$ cat config.mk
export PLATFORM = ihp-sg13g2
export DESIGN_NAME = alu_rr_scheduler_flat
export DESIGN_NICKNAME = d
export VERILOG_FILES = /design/src/rtl/alu_rr_scheduler_if.sv /design/src/rtl/alu_rr_scheduler.sv /design/src/flat_wrapper.sv
export SDC_FILE = /design/constraint.sdc
export NUM_CORES = 1
export LEC_CHECK = 0
export ABC_AREA = 1
export BUFFER_PORTS_ARGS = -buffer_cell sg13g2_buf_4
export CAP_MARGIN = 0
export CORE_MARGIN = 25
export CORE_UTILIZATION = 35
export DETAILED_ROUTE_END_ITERATION = 8
export GPL_TIMING_DRIVEN = 0
export PLACE_DENSITY = 0.73
export SLEW_MARGIN = 5
export SYNTH_ARGS = -nofsm -noshare
export SYNTH_HDL_FRONTEND = slang
export SYNTH_SLANG_ARGS = --single-unit
$ cat constraint.sdc
create_clock -name clk -period 0.9 [get_ports clk]
set_clock_uncertainty 0.05 [all_clocks]
set_input_delay 0.09 -clock clk [delete_from_list [all_inputs] [get_ports clk]]
set_output_delay 0.09 -clock clk [all_outputs]
set_load 0.005 [all_outputs]
$ cat src/rtl/alu_rr_scheduler_if.sv
// Command, core and response signals shared by the scheduler, its two
// requesters and the ALU/NPU core.
interface alu_rr_scheduler_if #(
  parameter int unsigned CNT_W = 8
);
  logic             stall;

  logic             req0_valid;
  logic             req0_ready;
  logic             req0_mode;
  logic [3:0]       req0_op;
  logic [3:0]       req0_a;
  logic [3:0]       req0_b;

  logic             req1_valid;
  logic             req1_ready;
  logic             req1_mode;
  logic [3:0]       req1_op;
  logic [3:0]       req1_a;
  logic [3:0]       req1_b;

  logic             alu_valid;
  logic             alu_mode;
  logic [3:0]       alu_op;
  logic [3:0]       alu_a;
  logic [3:0]       alu_b;
  logic [3:0]       alu_result;
  logic [3:0]       alu_flags;

  logic             resp0_valid;
  logic [3:0]       resp0_result;
  logic [3:0]       resp0_flags;
  logic             resp1_valid;
  logic [3:0]       resp1_result;
  logic [3:0]       resp1_flags;

  logic [CNT_W-1:0] done_cnt0;
  logic [CNT_W-1:0] done_cnt1;
  logic             idle;

  // Scheduler side
  modport slave (
    input  stall,
    input  req0_valid, req0_mode, req0_op, req0_a, req0_b,
    output req0_ready,
    input  req1_valid, req1_mode, req1_op, req1_a, req1_b,
    output req1_ready,
    output alu_valid, alu_mode, alu_op, alu_a, alu_b,
    input  alu_result, alu_flags,
    output resp0_valid, resp0_result, resp0_flags,
    output resp1_valid, resp1_result, resp1_flags,
    output done_cnt0, done_cnt1, idle
  );

  // Host requesters plus core
  modport master (
    output stall,
    output req0_valid, req0_mode, req0_op, req0_a, req0_b,
    input  req0_ready,
    output req1_valid, req1_mode, req1_op, req1_a, req1_b,
    input  req1_ready,
    input  alu_valid, alu_mode, alu_op, alu_a, alu_b,
    output alu_result, alu_flags,
    input  resp0_valid, resp0_result, resp0_flags,
    input  resp1_valid, resp1_result, resp1_flags,
    input  done_cnt0, done_cnt1, idle
  );
endinterface

$ cat src/rtl/alu_rr_scheduler.sv
// Round-robin scheduler sharing one pipelined ALU/NPU core between two
// requesters. Issues at most one op per cycle, tags it with its requester and
// routes the core's result/flags back ALU_LAT+2 cycles after the handshake.
module alu_rr_scheduler #(
  parameter int unsigned ALU_LAT = 2,
  parameter int unsigned CNT_W   = 8
) (
  input  logic               clk,
  input  logic               rst,
  alu_rr_scheduler_if.slave  bus
);

  typedef enum logic {
    PRI_REQ0 = 1'b0,
    PRI_REQ1 = 1'b1
  } pri_e;

  pri_e             pri_q, pri_d;
  logic             gnt0, gnt1, xfer;

  logic             alu_valid_q;
  logic             alu_id_q;
  logic             alu_mode_q;
  logic [3:0]       alu_op_q, alu_a_q, alu_b_q;

  logic [ALU_LAT-1:0] tag_v, tag_id;
  logic             tail_v, tail_id;

  logic             resp0_valid_q, resp1_valid_q;
  logic [3:0]       resp0_result_q, resp0_flags_q;
  logic [3:0]       resp1_result_q, resp1_flags_q;
  logic [CNT_W-1:0] cnt0_q, cnt1_q;

  // Grant from valids, stall and the priority pointer; pointer flips to the
  // other requester after any transfer.
  always_comb begin
    gnt0  = 1'b0;
    gnt1  = 1'b0;
    pri_d = pri_q;
    if (!bus.stall) begin
      if (bus.req0_valid && bus.req1_valid) begin
        gnt0 = (pri_q == PRI_REQ0);
        gnt1 = (pri_q == PRI_REQ1);
      end else begin
        gnt0 = bus.req0_valid;
        gnt1 = bus.req1_valid;
      end
    end
    if (gnt0) begin
      pri_d = PRI_REQ1;
    end else if (gnt1) begin
      pri_d = PRI_REQ0;
    end
  end

  assign xfer = gnt0 | gnt1;

  // Priority pointer register
  always_ff @(posedge clk) begin
    if (rst) begin
      pri_q <= PRI_REQ0;
    end else begin
      pri_q <= pri_d;
    end
  end

  // Issue stage: capture the granted command; fields hold when nothing issues
  always_ff @(posedge clk) begin
    if (rst) begin
      alu_valid_q <= 1'b0;
      alu_id_q    <= 1'b0;
      alu_mode_q  <= 1'b0;
      alu_op_q    <= '0;
      alu_a_q     <= '0;
      alu_b_q     <= '0;
    end else begin
      alu_valid_q <= xfer;
      if (xfer) begin
        alu_id_q   <= gnt1;
        alu_mode_q <= gnt1 ? bus.req1_mode : bus.req0_mode;
        alu_op_q   <= gnt1 ? bus.req1_op   : bus.req0_op;
        alu_a_q    <= gnt1 ? bus.req1_a    : bus.req0_a;
        alu_b_q    <= gnt1 ? bus.req1_b    : bus.req0_b;
      end
    end
  end

  // Tag shift register tracking each issued op through the core's latency;
  // stage ALU_LAT-1 lines up with the cycle the core's result is valid.
  always_ff @(posedge clk) begin
    if (rst) begin
      tag_v  <= '0;
      tag_id <= '0;
    end else begin
      tag_v[0]  <= alu_valid_q;
      tag_id[0] <= alu_id_q;
      for (int unsigned i = 1; i < ALU_LAT; i++) begin
        tag_v[i]  <= tag_v[i-1];
        tag_id[i] <= tag_id[i-1];
      end
    end
  end

  assign tail_v  = tag_v[ALU_LAT-1];
  assign tail_id = tag_id[ALU_LAT-1];

  // Response capture and completion counters; the counter steps on the same
  // edge that raises resp_valid, so it already shows the new count in that
  // cycle.
  always_ff @(posedge clk) begin
    if (rst) begin
      resp0_valid_q  <= 1'b0;
      resp1_valid_q  <= 1'b0;
      resp0_result_q <= '0;
      resp0_flags_q  <= '0;
      resp1_result_q <= '0;
      resp1_flags_q  <= '0;
      cnt0_q         <= '0;
      cnt1_q         <= '0;
    end else begin
      resp0_valid_q <= tail_v & ~tail_id;
      resp1_valid_q <= tail_v &  tail_id;
      if (tail_v && !tail_id) begin
        resp0_result_q <= bus.alu_result;
        resp0_flags_q  <= bus.alu_flags;
        cnt0_q         <= cnt0_q + 1'b1;
      end
      if (tail_v && tail_id) begin
        resp1_result_q <= bus.alu_result;
        resp1_flags_q  <= bus.alu_flags;
        cnt1_q         <= cnt1_q + 1'b1;
      end
    end
  end

  assign bus.req0_ready   = gnt0;
  assign bus.req1_ready   = gnt1;
  assign bus.alu_valid    = alu_valid_q;
  assign bus.alu_mode     = alu_mode_q;
  assign bus.alu_op       = alu_op_q;
  assign bus.alu_a        = alu_a_q;
  assign bus.alu_b        = alu_b_q;
  assign bus.resp0_valid  = resp0_valid_q;
  assign bus.resp0_result = resp0_result_q;
  assign bus.resp0_flags  = resp0_flags_q;
  assign bus.resp1_valid  = resp1_valid_q;
  assign bus.resp1_result = resp1_result_q;
  assign bus.resp1_flags  = resp1_flags_q;
  assign bus.done_cnt0    = cnt0_q;
  assign bus.done_cnt1    = cnt1_q;
  assign bus.idle         = ~(|tag_v) & ~alu_valid_q & ~resp0_valid_q & ~resp1_valid_q;

endmodule
$ cat src/flat_wrapper.sv
// flat-port wrapper written by rule: the top's interface ports become plain ports
module alu_rr_scheduler_flat 
#(
  parameter int unsigned ALU_LAT = 2,
  parameter int unsigned CNT_W   = 8
)
  (clk, rst, bus_stall, bus_req0_valid, bus_req0_mode, bus_req0_op, bus_req0_a, bus_req0_b, bus_req0_ready, bus_req1_valid, bus_req1_mode, bus_req1_op, bus_req1_a, bus_req1_b, bus_req1_ready, bus_alu_valid, bus_alu_mode, bus_alu_op, bus_alu_a, bus_alu_b, bus_alu_result, bus_alu_flags, bus_resp0_valid, bus_resp0_result, bus_resp0_flags, bus_resp1_valid, bus_resp1_result, bus_resp1_flags, bus_done_cnt0, bus_done_cnt1, bus_idle);
  alu_rr_scheduler_if #(.CNT_W(CNT_W)) bus_i ();
  input  logic clk;
  input  logic rst;
  input wire logic [$bits(bus_i.stall)-1:0] bus_stall;
  input wire logic [$bits(bus_i.req0_valid)-1:0] bus_req0_valid;
  input wire logic [$bits(bus_i.req0_mode)-1:0] bus_req0_mode;
  input wire logic [$bits(bus_i.req0_op)-1:0] bus_req0_op;
  input wire logic [$bits(bus_i.req0_a)-1:0] bus_req0_a;
  input wire logic [$bits(bus_i.req0_b)-1:0] bus_req0_b;
  output wire logic [$bits(bus_i.req0_ready)-1:0] bus_req0_ready;
  input wire logic [$bits(bus_i.req1_valid)-1:0] bus_req1_valid;
  input wire logic [$bits(bus_i.req1_mode)-1:0] bus_req1_mode;
  input wire logic [$bits(bus_i.req1_op)-1:0] bus_req1_op;
  input wire logic [$bits(bus_i.req1_a)-1:0] bus_req1_a;
  input wire logic [$bits(bus_i.req1_b)-1:0] bus_req1_b;
  output wire logic [$bits(bus_i.req1_ready)-1:0] bus_req1_ready;
  output wire logic [$bits(bus_i.alu_valid)-1:0] bus_alu_valid;
  output wire logic [$bits(bus_i.alu_mode)-1:0] bus_alu_mode;
  output wire logic [$bits(bus_i.alu_op)-1:0] bus_alu_op;
  output wire logic [$bits(bus_i.alu_a)-1:0] bus_alu_a;
  output wire logic [$bits(bus_i.alu_b)-1:0] bus_alu_b;
  input wire logic [$bits(bus_i.alu_result)-1:0] bus_alu_result;
  input wire logic [$bits(bus_i.alu_flags)-1:0] bus_alu_flags;
  output wire logic [$bits(bus_i.resp0_valid)-1:0] bus_resp0_valid;
  output wire logic [$bits(bus_i.resp0_result)-1:0] bus_resp0_result;
  output wire logic [$bits(bus_i.resp0_flags)-1:0] bus_resp0_flags;
  output wire logic [$bits(bus_i.resp1_valid)-1:0] bus_resp1_valid;
  output wire logic [$bits(bus_i.resp1_result)-1:0] bus_resp1_result;
  output wire logic [$bits(bus_i.resp1_flags)-1:0] bus_resp1_flags;
  output wire logic [$bits(bus_i.done_cnt0)-1:0] bus_done_cnt0;
  output wire logic [$bits(bus_i.done_cnt1)-1:0] bus_done_cnt1;
  output wire logic [$bits(bus_i.idle)-1:0] bus_idle;
  assign bus_i.stall = bus_stall;
  assign bus_i.req0_valid = bus_req0_valid;
  assign bus_i.req0_mode = bus_req0_mode;
  assign bus_i.req0_op = bus_req0_op;
  assign bus_i.req0_a = bus_req0_a;
  assign bus_i.req0_b = bus_req0_b;
  assign bus_req0_ready = bus_i.req0_ready;
  assign bus_i.req1_valid = bus_req1_valid;
  assign bus_i.req1_mode = bus_req1_mode;
  assign bus_i.req1_op = bus_req1_op;
  assign bus_i.req1_a = bus_req1_a;
  assign bus_i.req1_b = bus_req1_b;
  assign bus_req1_ready = bus_i.req1_ready;
  assign bus_alu_valid = bus_i.alu_valid;
  assign bus_alu_mode = bus_i.alu_mode;
  assign bus_alu_op = bus_i.alu_op;
  assign bus_alu_a = bus_i.alu_a;
  assign bus_alu_b = bus_i.alu_b;
  assign bus_i.alu_result = bus_alu_result;
  assign bus_i.alu_flags = bus_alu_flags;
  assign bus_resp0_valid = bus_i.resp0_valid;
  assign bus_resp0_result = bus_i.resp0_result;
  assign bus_resp0_flags = bus_i.resp0_flags;
  assign bus_resp1_valid = bus_i.resp1_valid;
  assign bus_resp1_result = bus_i.resp1_result;
  assign bus_resp1_flags = bus_i.resp1_flags;
  assign bus_done_cnt0 = bus_i.done_cnt0;
  assign bus_done_cnt1 = bus_i.done_cnt1;
  assign bus_idle = bus_i.idle;
  alu_rr_scheduler #(.ALU_LAT(ALU_LAT), .CNT_W(CNT_W)) u_core (.clk(clk), .rst(rst), .bus(bus_i));
endmodule
# Word level (Yosys, flattened, before mapping)
# Cells that the tools add are included.
dict set report word_totals {
  reg_bits 54
  in_bits 39
  output_inout_bits 51
}
dict set report op_classes {
  add_sub_neg 2
  n_mux 10
  bitwise_logic 12
  reduce_logical 6
}
# op count
set ops {}
lappend ops {{8-bit by 1-bit adder with 8-bit output (second input constant)} 2}
lappend ops {{4-bit 2-to-1 mux} 3}
lappend ops {{1-bit 2-to-1 mux} 7}
lappend ops {{1-bit NOT} 6}
lappend ops {{1-bit AND} 5}
lappend ops {{1-bit logical AND} 3}
lappend ops {{2-bit nonzero test} 1}
lappend ops {{2-bit OR reduction} 1}
lappend ops {{1-bit logical NOT} 1}
lappend ops {{1-bit OR} 1}

# Longest topological paths before layout
# Gate-level depths: netlist of run 1.
dict set report depth {
  word_depth 5
  depth_mapped 9
}

# Least setup slack after synthesis of run 1
# OpenSTA, ideal clock, no wires.
dict set report synth_timing {
  path_kind {register -> register}
  from {reg u_core.tag_v[1]}
  to {reg u_core.cnt0_q[7], in the netlist u_core.bus.done_cnt0[7]}
  setup_ps 120
  arrival_ps 750
  setup_slack_ps -20
  stages_incl_launch_ff 8
  cell_sequence {dfrbpq_1 -> nand2_2 -> nor2_2 -> nand3_1 -> nor2b_2 -> nand2_2 -> nand2b_2 -> nor2b_2}
}
dict set report synth_between {
  elab_chain_cells 1
}
# item line_no
set synth_rtl {}
lappend synth_rtl {{from (decl)} alu_rr_scheduler.sv:26} ;# logic [ALU_LAT-1:0] tag_v, tag_id;
lappend synth_rtl {{from (signal, indexed assignment)} alu_rr_scheduler.sv:98} ;# tag_v[i] <= tag_v[i-1];
lappend synth_rtl {{1-bit logical AND} alu_rr_scheduler.sv:123} ;# if (tail_v && !tail_id) begin
lappend synth_rtl {{to (signal assigned)} alu_rr_scheduler.sv:126} ;# cnt0_q <= cnt0_q + 1'b1;
lappend synth_rtl {{to (decl)} alu_rr_scheduler.sv:32} ;# logic [CNT_W-1:0] cnt0_q, cnt1_q;
# Every way passes these cells.
# A chain may end at the register's enable or synchronous reset.

# Final worst setup path of run 1
dict set report layout_timing {
  from {reg u_core.cnt0_q[1], in the netlist u_core.bus.done_cnt0[1]}
  to {reg u_core.cnt0_q[4], in the netlist u_core.bus.done_cnt0[4]}
}
dict set report layout_between {
  elab_chain_cells 1
}
# item line_no
set layout_rtl {}
lappend layout_rtl {{8-bit by 1-bit adder with 8-bit output} alu_rr_scheduler.sv:126}
# Every way passes these cells.

==> metrics.txt, run 1 <==
Slew Viols, Final 0; unrepaired setup endpoints after global routing yes; CP max FO 3; Max clock buf depth 2; HPWL after DPL 8370 microns; GPL Wtd Cong 0.501; DR pass1 iterations 4; DP Worst Slack -0.342 ns; worst-margin pin slew 0.232 ns; GRT Util Overall 5.88%; Synth Instances approximately 260; Slowest-stage cell, CP dfrbpq_2; final hold viol count 0; PD cells 637 mW/mm^2; Filler cells 606; initial antenna violation count 0; H-Tree Level Count 3; CTS Buf Count 9; Worst setup SP type flop; clock slew at reported path FFs 0.05 ns; TritonCTS clock tree built; Slew HR 90.7%; most common cell after layout, fill and taps aside buf_4; fin crit period ~1.0 ns; Clock Latency Late Sink 0.23 ns; worst hold slack 0.0502 ns; share of layout cells above drive strength 1 44.6%; CP Cell Sequence nand2_1 > nor2_2 > nand3_1 > buf_1 > buf_2 > inv_4 > nor2_2 > nor3_2; IO Pins 90; #FFs+latches synth 54; Mapped Area 0.00437 sq mm; largest net degree at the start of global routing 9; Worst EP required 0.96 ns; DIE HEIGHT 162 microns; vias per cell 4.89; VDD IR-drop max approximately 0.0063 V; GRT Residual Overflow 0; WP data arrival 1.08 ns; CP endpoint kind flop; final WL 11800 microns; max_cap viols 0; hold crit path type input pin to flop; Synth area leaders dfrbpq_1 60%, nor2_1 9.6%, a21oi_1 9.3%; Die W 162 microns; failing checks setup timing; max frequency 0.976 GHz; n_taps 0; worst setup slack after layout -0.124 ns; DR iter-0 viols 121; Crit path top cell by count nor2_2; Die Area ~0.026 sq mm; first-pass GRT wire length about 17000 microns; Post-layout nets 514; Post-DRT Antenna Nets 0; Initial Util 36.0%; Port Buf Inserts 88; # diodes 0; most frequent cells in the layout 96 x buf_4, 54 x tiehi, 46 x dfrbpq_1; warnings from Yosys 1; Layout area overhead 71.5%; vias in the first global route 2437; sequential area share after synthesis 60.5%; LEAKAGE about 0.36 uW; WL/cell 24.8 microns; crit-path max cell delay 0.21 ns; clock sinks 54; Synth area leader dfrbpq_1; post-route clock period utilization 114%; Rows 29; status finished, violations left; Yosys top cell area share 60.5%; DR vias 2325; Remaining DRCs 0; CP Class flop to flop; clock root cell buf_4; Distinct cells, synth 24; Final setup viols 22; area of the core 0.0122 sq mm; syn avg cell area approximately 17 sq um; max-fanout violation count 0
-- path summary, 6_finish.rpt --
path                      startpoint                 endpoint  slack, ns  cells after the start
min                    bus_req1_a[0]      u_core.bus.alu_a[0]       0.05                      5
max          u_core.bus.done_cnt0[1]  u_core.bus.done_cnt0[4]      -0.12                      8
min reg2reg         u_core.tag_id[0]         u_core.tag_id[1]       0.21                      1
max reg2reg  u_core.bus.done_cnt0[1]  u_core.bus.done_cnt0[4]      -0.12                      8
-- flip-flops by register name, indices dropped and copies added (netlist names), 2 cells and up --
name and flops:
u_core.bus.done_cnt0 8, u_core.bus.done_cnt1 8, u_core.bus.alu_a 4, u_core.bus.alu_b 4
u_core.bus.alu_op 4, u_core.bus.resp0_flags 4, u_core.bus.resp0_result 4, u_core.bus.resp1_flags 4
u_core.bus.resp1_result 4, u_core.tag_id 2, u_core.tag_v 2
-- cell type report --
cell class	count	area [sq um]	area share, %
clock buffer	9	131	1.74
sequential	54	2660	35.5
buffer	12	214	2.85
inverter	23	158	2.10
tie	54	392	5.22
clock inverter	2	10.9	0.145
timing repair buffer	150	2190	29.1
multi-input combinational	171	1750	23.3
-- metrics by stage --
stage | util, % | TNS [ns] | cells | power (uW) | cell area (sq um)
final | 61.7 | -1.27 | 475 | 4780 | 7500
after detailed placement | 50.4 | -7.61 | 414 | 3760 | 6120
after CTS | 57.5 | -1.12 | 463 | 4710 | 6990
after global routing | 61.7 | -2.74 | 475 | 4940 | 7500
after floorplan | - | -0.0199 | 314 | 3530 | 4760
after global placement | 49.7 | -2.62 | 402 | 3740 | 6040
-- cell families (layout without fill, tap and decap cells) --
group / after synthesis / count (layout) / synth area share [%]
compound gates: 66 / 66 / 13.9
buf+inv: 35 / 196 / 5.47
flops: 54 / 54 / 60.5
other cells: 1 / 54 / 0.166
simple gates: 105 / 105 / 20.0
-- metal layers --
layer	track usage (%)	routed length (microns)	vias up
Metal3	7.53	3960	34
Metal5	0	0	-
Metal2	17.1	7580	1016
Metal4	0	247	0
Metal1	-	-	1275
-- cell usage after synthesis, drive strengths merged --
| master | n |
|---|---|
| nor2 | 60 |
| dfrbpq | 54 |
| a21oi | 47 |
| inv | 23 |
| o21ai | 19 |
| nand2 | 13 |
| buf | 12 |
| nor3 | 12 |
| nor2b | 10 |
| nand3 | 4 |
| nand2b | 2 |
| nor4 | 2 |
| and2 | 1 |
| and3 | 1 |
| tiehi | 1 |
-- where the power goes --
group	total (uW)	internal, uW	switching, uW
registers	3350	3320	28.8
logic	558	322	236
clock network	868	375	493
-- worst max-delay path, delay by kind of cell, from the launching register on --
kind	cells	cell delay, ns
buffers and inverters	3	0.23
flip-flops	1	0.21
AND/OR/NAND/NOR	5	0.40
-- timing repair --
| item | in CTS | in global routing |
|---|---|---|
| gates resized for setup | 64 | 63 |
| pin swaps | 17 | 28 |
| setup endpoints to repair | 42 | 31 |
| setup buffers | 30 | 14 |
| hold endpoints to repair | 16 | 0 |
| gates cloned | 0 | 0 |
| hold buffers | 8 | 0 |
Note: power is estimated with default switching activity, not from simulation.
==> run 2: changes to the inputs <==
PLACE_DENSITY = default   (was 0.73)
==> metrics.txt, run 2 (synthesis gave the netlist of run 1 again) <==
status finished, violations left; failing checks setup timing; largest net degree at the start of global routing 9; post-route clock period utilization 110%; DR iter-0 viols approximately 120; Max clock buf depth 2; clock root cell buf_4; area of the core 0.0122 sq mm; Slowest-stage cell, CP dfrbpq_2; TritonCTS clock tree built; clock slew at reported path FFs 0.06 ns; max_cap viols 0; Power Internal 4040 uW; VDD IR-drop max 0.00620 V; Layout area overhead 75.6%; IO Pins 90; initial antenna violation count 0; HPWL after DPL between 8000 and 9000 microns; Die W 162 microns; fin crit period 0.994 ns; # diodes 0; Initial Util 36.0%; DP Worst Slack -0.361 ns; Worst setup SP type flop; DIE HEIGHT 162 microns; vias in the first global route 2337; first-pass GRT wire length between 15000 and 20000 microns; DR vias 2337; clock sinks 54; Clock Latency Late Sink 0.24 ns; n_taps 0; cell count after placement 414; Combinational Power Share 11.9%; H-Tree Level Count 3; max-fanout violation count 0; most frequent cells in the layout 95 x buf_4, 54 x tiehi, 46 x dfrbpq_1; Filler cells between 600 and 700; crit-path max cell delay 0.21 ns; worst hold slack 0.0404 ns; CP endpoint kind flop; CTS Buf Count 9; vias per cell between 4 and 5; final WL roughly 12000 microns; GPL Wtd Cong 0.493; GRT Util Overall 5.95%; Final Non-Filler Cells approximately 480; top cell family by delay on the critical path buffers and inverters; GRT Residual Overflow 0; max frequency 1.01 GHz; share of layout cells above drive strength 1 approximately 44%; LEAKAGE 0.351 uW; Worst Path Buf+Inv 5; WP data arrival 1.06 ns; Slew Viols, Final 0; DR pass1 iterations 4; Port Buf Inserts between 80 and 90; share of total power in the clock network a little under a fifth; Remaining DRCs 0; switching power roughly 780 uW; CP max FO 8; hold crit path type input pin to flop; sequential power share 69.5%; Rows 29; unrepaired setup endpoints after global routing yes; Worst EP required 0.96 ns; WL/cell 24.4 microns; most common cell after layout, fill and taps aside buf_4; Slew HR 91.3%; Post-DRT Antenna Nets 0; final hold viol count 0; PD cells 628 mW/mm^2; Sw Ratio 16.3%; worst setup slack after layout -0.0939 ns; Die Area ~0.026 sq mm; Final setup viols 26; CP Class flop to flop; CP Cell Sequence inv_2 > a21oi_2 > buf_8 > inv_8 > buf_16 > buf_16 > nor2_2 > nor2_2 > a21oi_2 > nor2_1; Post-layout nets 517; worst-margin pin slew 0.219 ns
==> run 2: area by class of cell <==
| cell class | count | area, sq um | share of cell area [%] |
|---|---|---|---|
| tie | 54 | 392 | 5.10 |
| clock buffer | 9 | 131 | 1.70 |
| multi-input combinational | 171 | 1730 | 22.5 |
| buffer | 12 | 236 | 3.07 |
| inverter | 23 | 172 | 2.24 |
| sequential | 54 | 2660 | 34.6 |
| clock inverter | 2 | 10.9 | 0.142 |
| timing repair buffer | 153 | 2350 | 30.6 |
==> run 2: final timing paths <==
kind | from | to | slack, ns | depth (start not counted)
worst max-delay path | u_core.pri_q | u_core.bus.alu_b[3] | -0.09 | 10
worst min-delay path | bus_req1_op[1] | u_core.bus.alu_op[1] | 0.04 | 5
worst max register to register | u_core.pri_q | u_core.bus.alu_b[3] | -0.09 | 10
worst min register to register | u_core.tag_v[0] | u_core.tag_v[1] | 0.21 | 2
==> run 2: per-stage QoR <==
stage               TNS, ns  area (sq um)  utilization [%]  total power, uW
detailed placement    -7.53          6120             50.4             3760
CTS                   -1.04          7120             58.6             4790
finish                -1.36          7680             63.2             4820
global placement      -3.22          6040             49.7             3740
floorplan           -0.0199          4760                -             3530
global route          -3.20          7680             63.2             4990
==> run 2: layer usage <==
| metal | GRT usage (%) | routed length, microns | part of all wire, % |
|---|---|---|---|
| Metal2 | 17.2 | 7340 | 63 |
| Metal3 | 7.77 | 4160 | 36 |
| Metal4 | 0 | 139 | 1.2 |
| Metal5 | 0 | 0 | 0 |
==> run 2: repair_timing <==
action	CTS	global route
setup buffers	28	18
endpoints found under the hold margin	16	0
resized for setup	84	57
setup endpoints to repair	45	44
pin swaps	15	21
hold buffers	8	0
==> run 2: worst min-delay path, stage by stage <==
cell	delay (ns)
buf_4	0.06
nor2_2	0.05
nor2_1	0.04
a21oi_2	0.04
nor2_2	0.03
==> run 2: power by group through the flow <==
stage               Combinational (uW)  Clock, uW  Sequential, uW
floorplan                          147          0            3380
global placement                   354          0            3390
detailed placement                 368          0            3390
CTS                                512        935            3340
global route                       625       1020            3350
finish                             575        897            3350
==> run 3: changes to the inputs <==
REMOVE_ABC_BUFFERS = 1   (was default)
==> metrics.txt, run 3 (synthesis gave the netlist of run 1 again) <==
status finished, violations left; failing checks setup timing; post-route clock period utilization 111%; sequential power share 70.6%; DIE HEIGHT 162 microns; Max clock buf depth 2; setup tns final -2.46 ns; Filler cells 637; clock root cell buf_4; share of layout cells above drive strength 1 approximately two fifths; GRT Residual Overflow 0; clock sinks 54; clock slew at reported path FFs 0.05 ns; hold path start bus_req1_a[3]; CP max FO 5; Design Area, Final 0.00741 sq mm; Tot Pwr 4750 uW; DR vias 2286; crit-path max cell delay 0.20 ns; hold crit path type input pin to flop; unrepaired setup endpoints after global routing yes; Worst EP required around 0.95 ns; CTS Buf Count 9; Layout area overhead 69.3%; DR iter-0 viols 101; most common cell after layout, fill and taps aside buf_4; fin crit period approximately 1.0 ns; WP data arrival roughly 1.1 ns; initial antenna violation count 0; Die Area approximately 0.026 sq mm; most frequent cells in the layout 98 x buf_4, 54 x tiehi, 48 x dfrbpq_1; switching power 755 uW; CP startpoint u_core.tag_id[1]; Worst setup SP type flop; worst-margin pin slew 0.201 ns; share of total power in the clock network 18.5%; Sw Ratio ~16%; max_cap viols 0; Combinational Power Share between 10% and 20%; WL/cell ~24 microns; Power Internal 3990 uW; VDD IR-drop max 0.00737 V; IO Pins 90; CP endpoint kind flop; Clock Latency Late Sink approximately 0.23 ns; GPL Wtd Cong 0.504; Final setup viols 45; area of the core about 0.012 sq mm; LEAKAGE 0.360 uW; CP Cell Sequence buf_1 > nand2_2 > buf_8 > inv_4 > buf_16 > and3_1 > nor2_1 > nor3_1; Slew Viols, Final 0; Slew HR roughly nine tenths; largest net degree at the start of global routing 9; H-Tree Level Count 3; HPWL after DPL 8090 microns; Slowest-stage cell, CP dfrbpq_2; Die W between 150 and 200 microns; final hold viol count 0; max frequency between 0.9 and 1 GHz; TritonCTS clock tree built; vias per cell 4.82; Port Buf Inserts 89; vias in the first global route 2337; CP Class flop to flop; worst r2r src u_core.tag_id[1]; area of the multi-input gates 0.00169 sq mm; Post-DP Area 0.00609 sq mm; worst setup slack after layout -0.102 ns; max-fanout violation count 0; Rows 29; Initial Util between 30% and 40%; # diodes 0; DR pass1 iterations 4; DP Worst Slack -0.426 ns; GRT Util Overall 5.70%; Post-DRT Antenna Nets 0; first-pass GRT wire length 16400 microns; Post-layout nets 513; Remaining DRCs 0; FF/Latch Area approximately 0.0027 sq mm; n_taps 0; PD cells 641 mW/mm^2; final WL 11200 microns
run 3: cell count changes in the layout (fill, tap and decap cells not counted), sizes merged:
cell	delta
buf	-4
run 3: final cells by class:
type | instances | share of cell area (%)
sequential | 54 | 35.9
tie | 54 | 5.29
clock inverter | 2 | 0.147
clock buffer | 9 | 1.76
inverter | 23 | 2.08
timing repair buffer | 161 | 32.0
multi-input combinational | 171 | 22.9
run 3: worst paths after layout:
kind | cells past startpoint | to | slack, ns
max reg2reg | 8 | u_core.bus.done_cnt1[2] | -0.10
min | 5 | u_core.bus.alu_a[3] | 0.05
max | 8 | u_core.bus.done_cnt1[2] | -0.10
min reg2reg | 1 | u_core.tag_id[1] | 0.21
run 3: worst max-delay path: cells and delay by family (launching register included):
family        cells  cell delay [ns]
flops             1             0.20
simple gates      4             0.32
buf+inv           4             0.28
run 3: per-stage QoR:
| stage | util [%] | instances | hold WS [ns] |
|---|---|---|---|
| 2_1_floorplan | - | 302 | 0.0927 |
| 3_3_place_gp | 48.9 | 391 | 0.199 |
| 3_5_place_dp | 50.1 | 411 | 0.202 |
| 4_1_cts | 57.9 | 466 | 0.0484 |
| 5_1_grt | 60.9 | 474 | 0.0340 |
| 6_report | 60.9 | 474 | 0.0529 |
run 3: repair_timing:
action	4_1_cts	5_1_grt
setup buffers	37	10
gates resized for setup	62	57
setup endpoints to repair	44	50
pin swaps	14	22
hold buffers	8	0
endpoints found under the hold margin	15	0
run 3: routing by layer:
layer	GRT usage (%)	wire, microns	vias to the layer above
Metal1	-	-	1275
Metal3	7.83	4180	18
Metal2	15.9	6990	993
Metal4	0	76	0
Metal5	0	0	-
run 3: power by group through the flow:
stage               clock network (uW)  logic, uW  registers [uW]
floorplan                            0        125            3380
global placement                     0        344            3390
detailed placement                   0        367            3390
CTS                                928        442            3340
global route                      1010        567            3350
finish                             880        518            3350
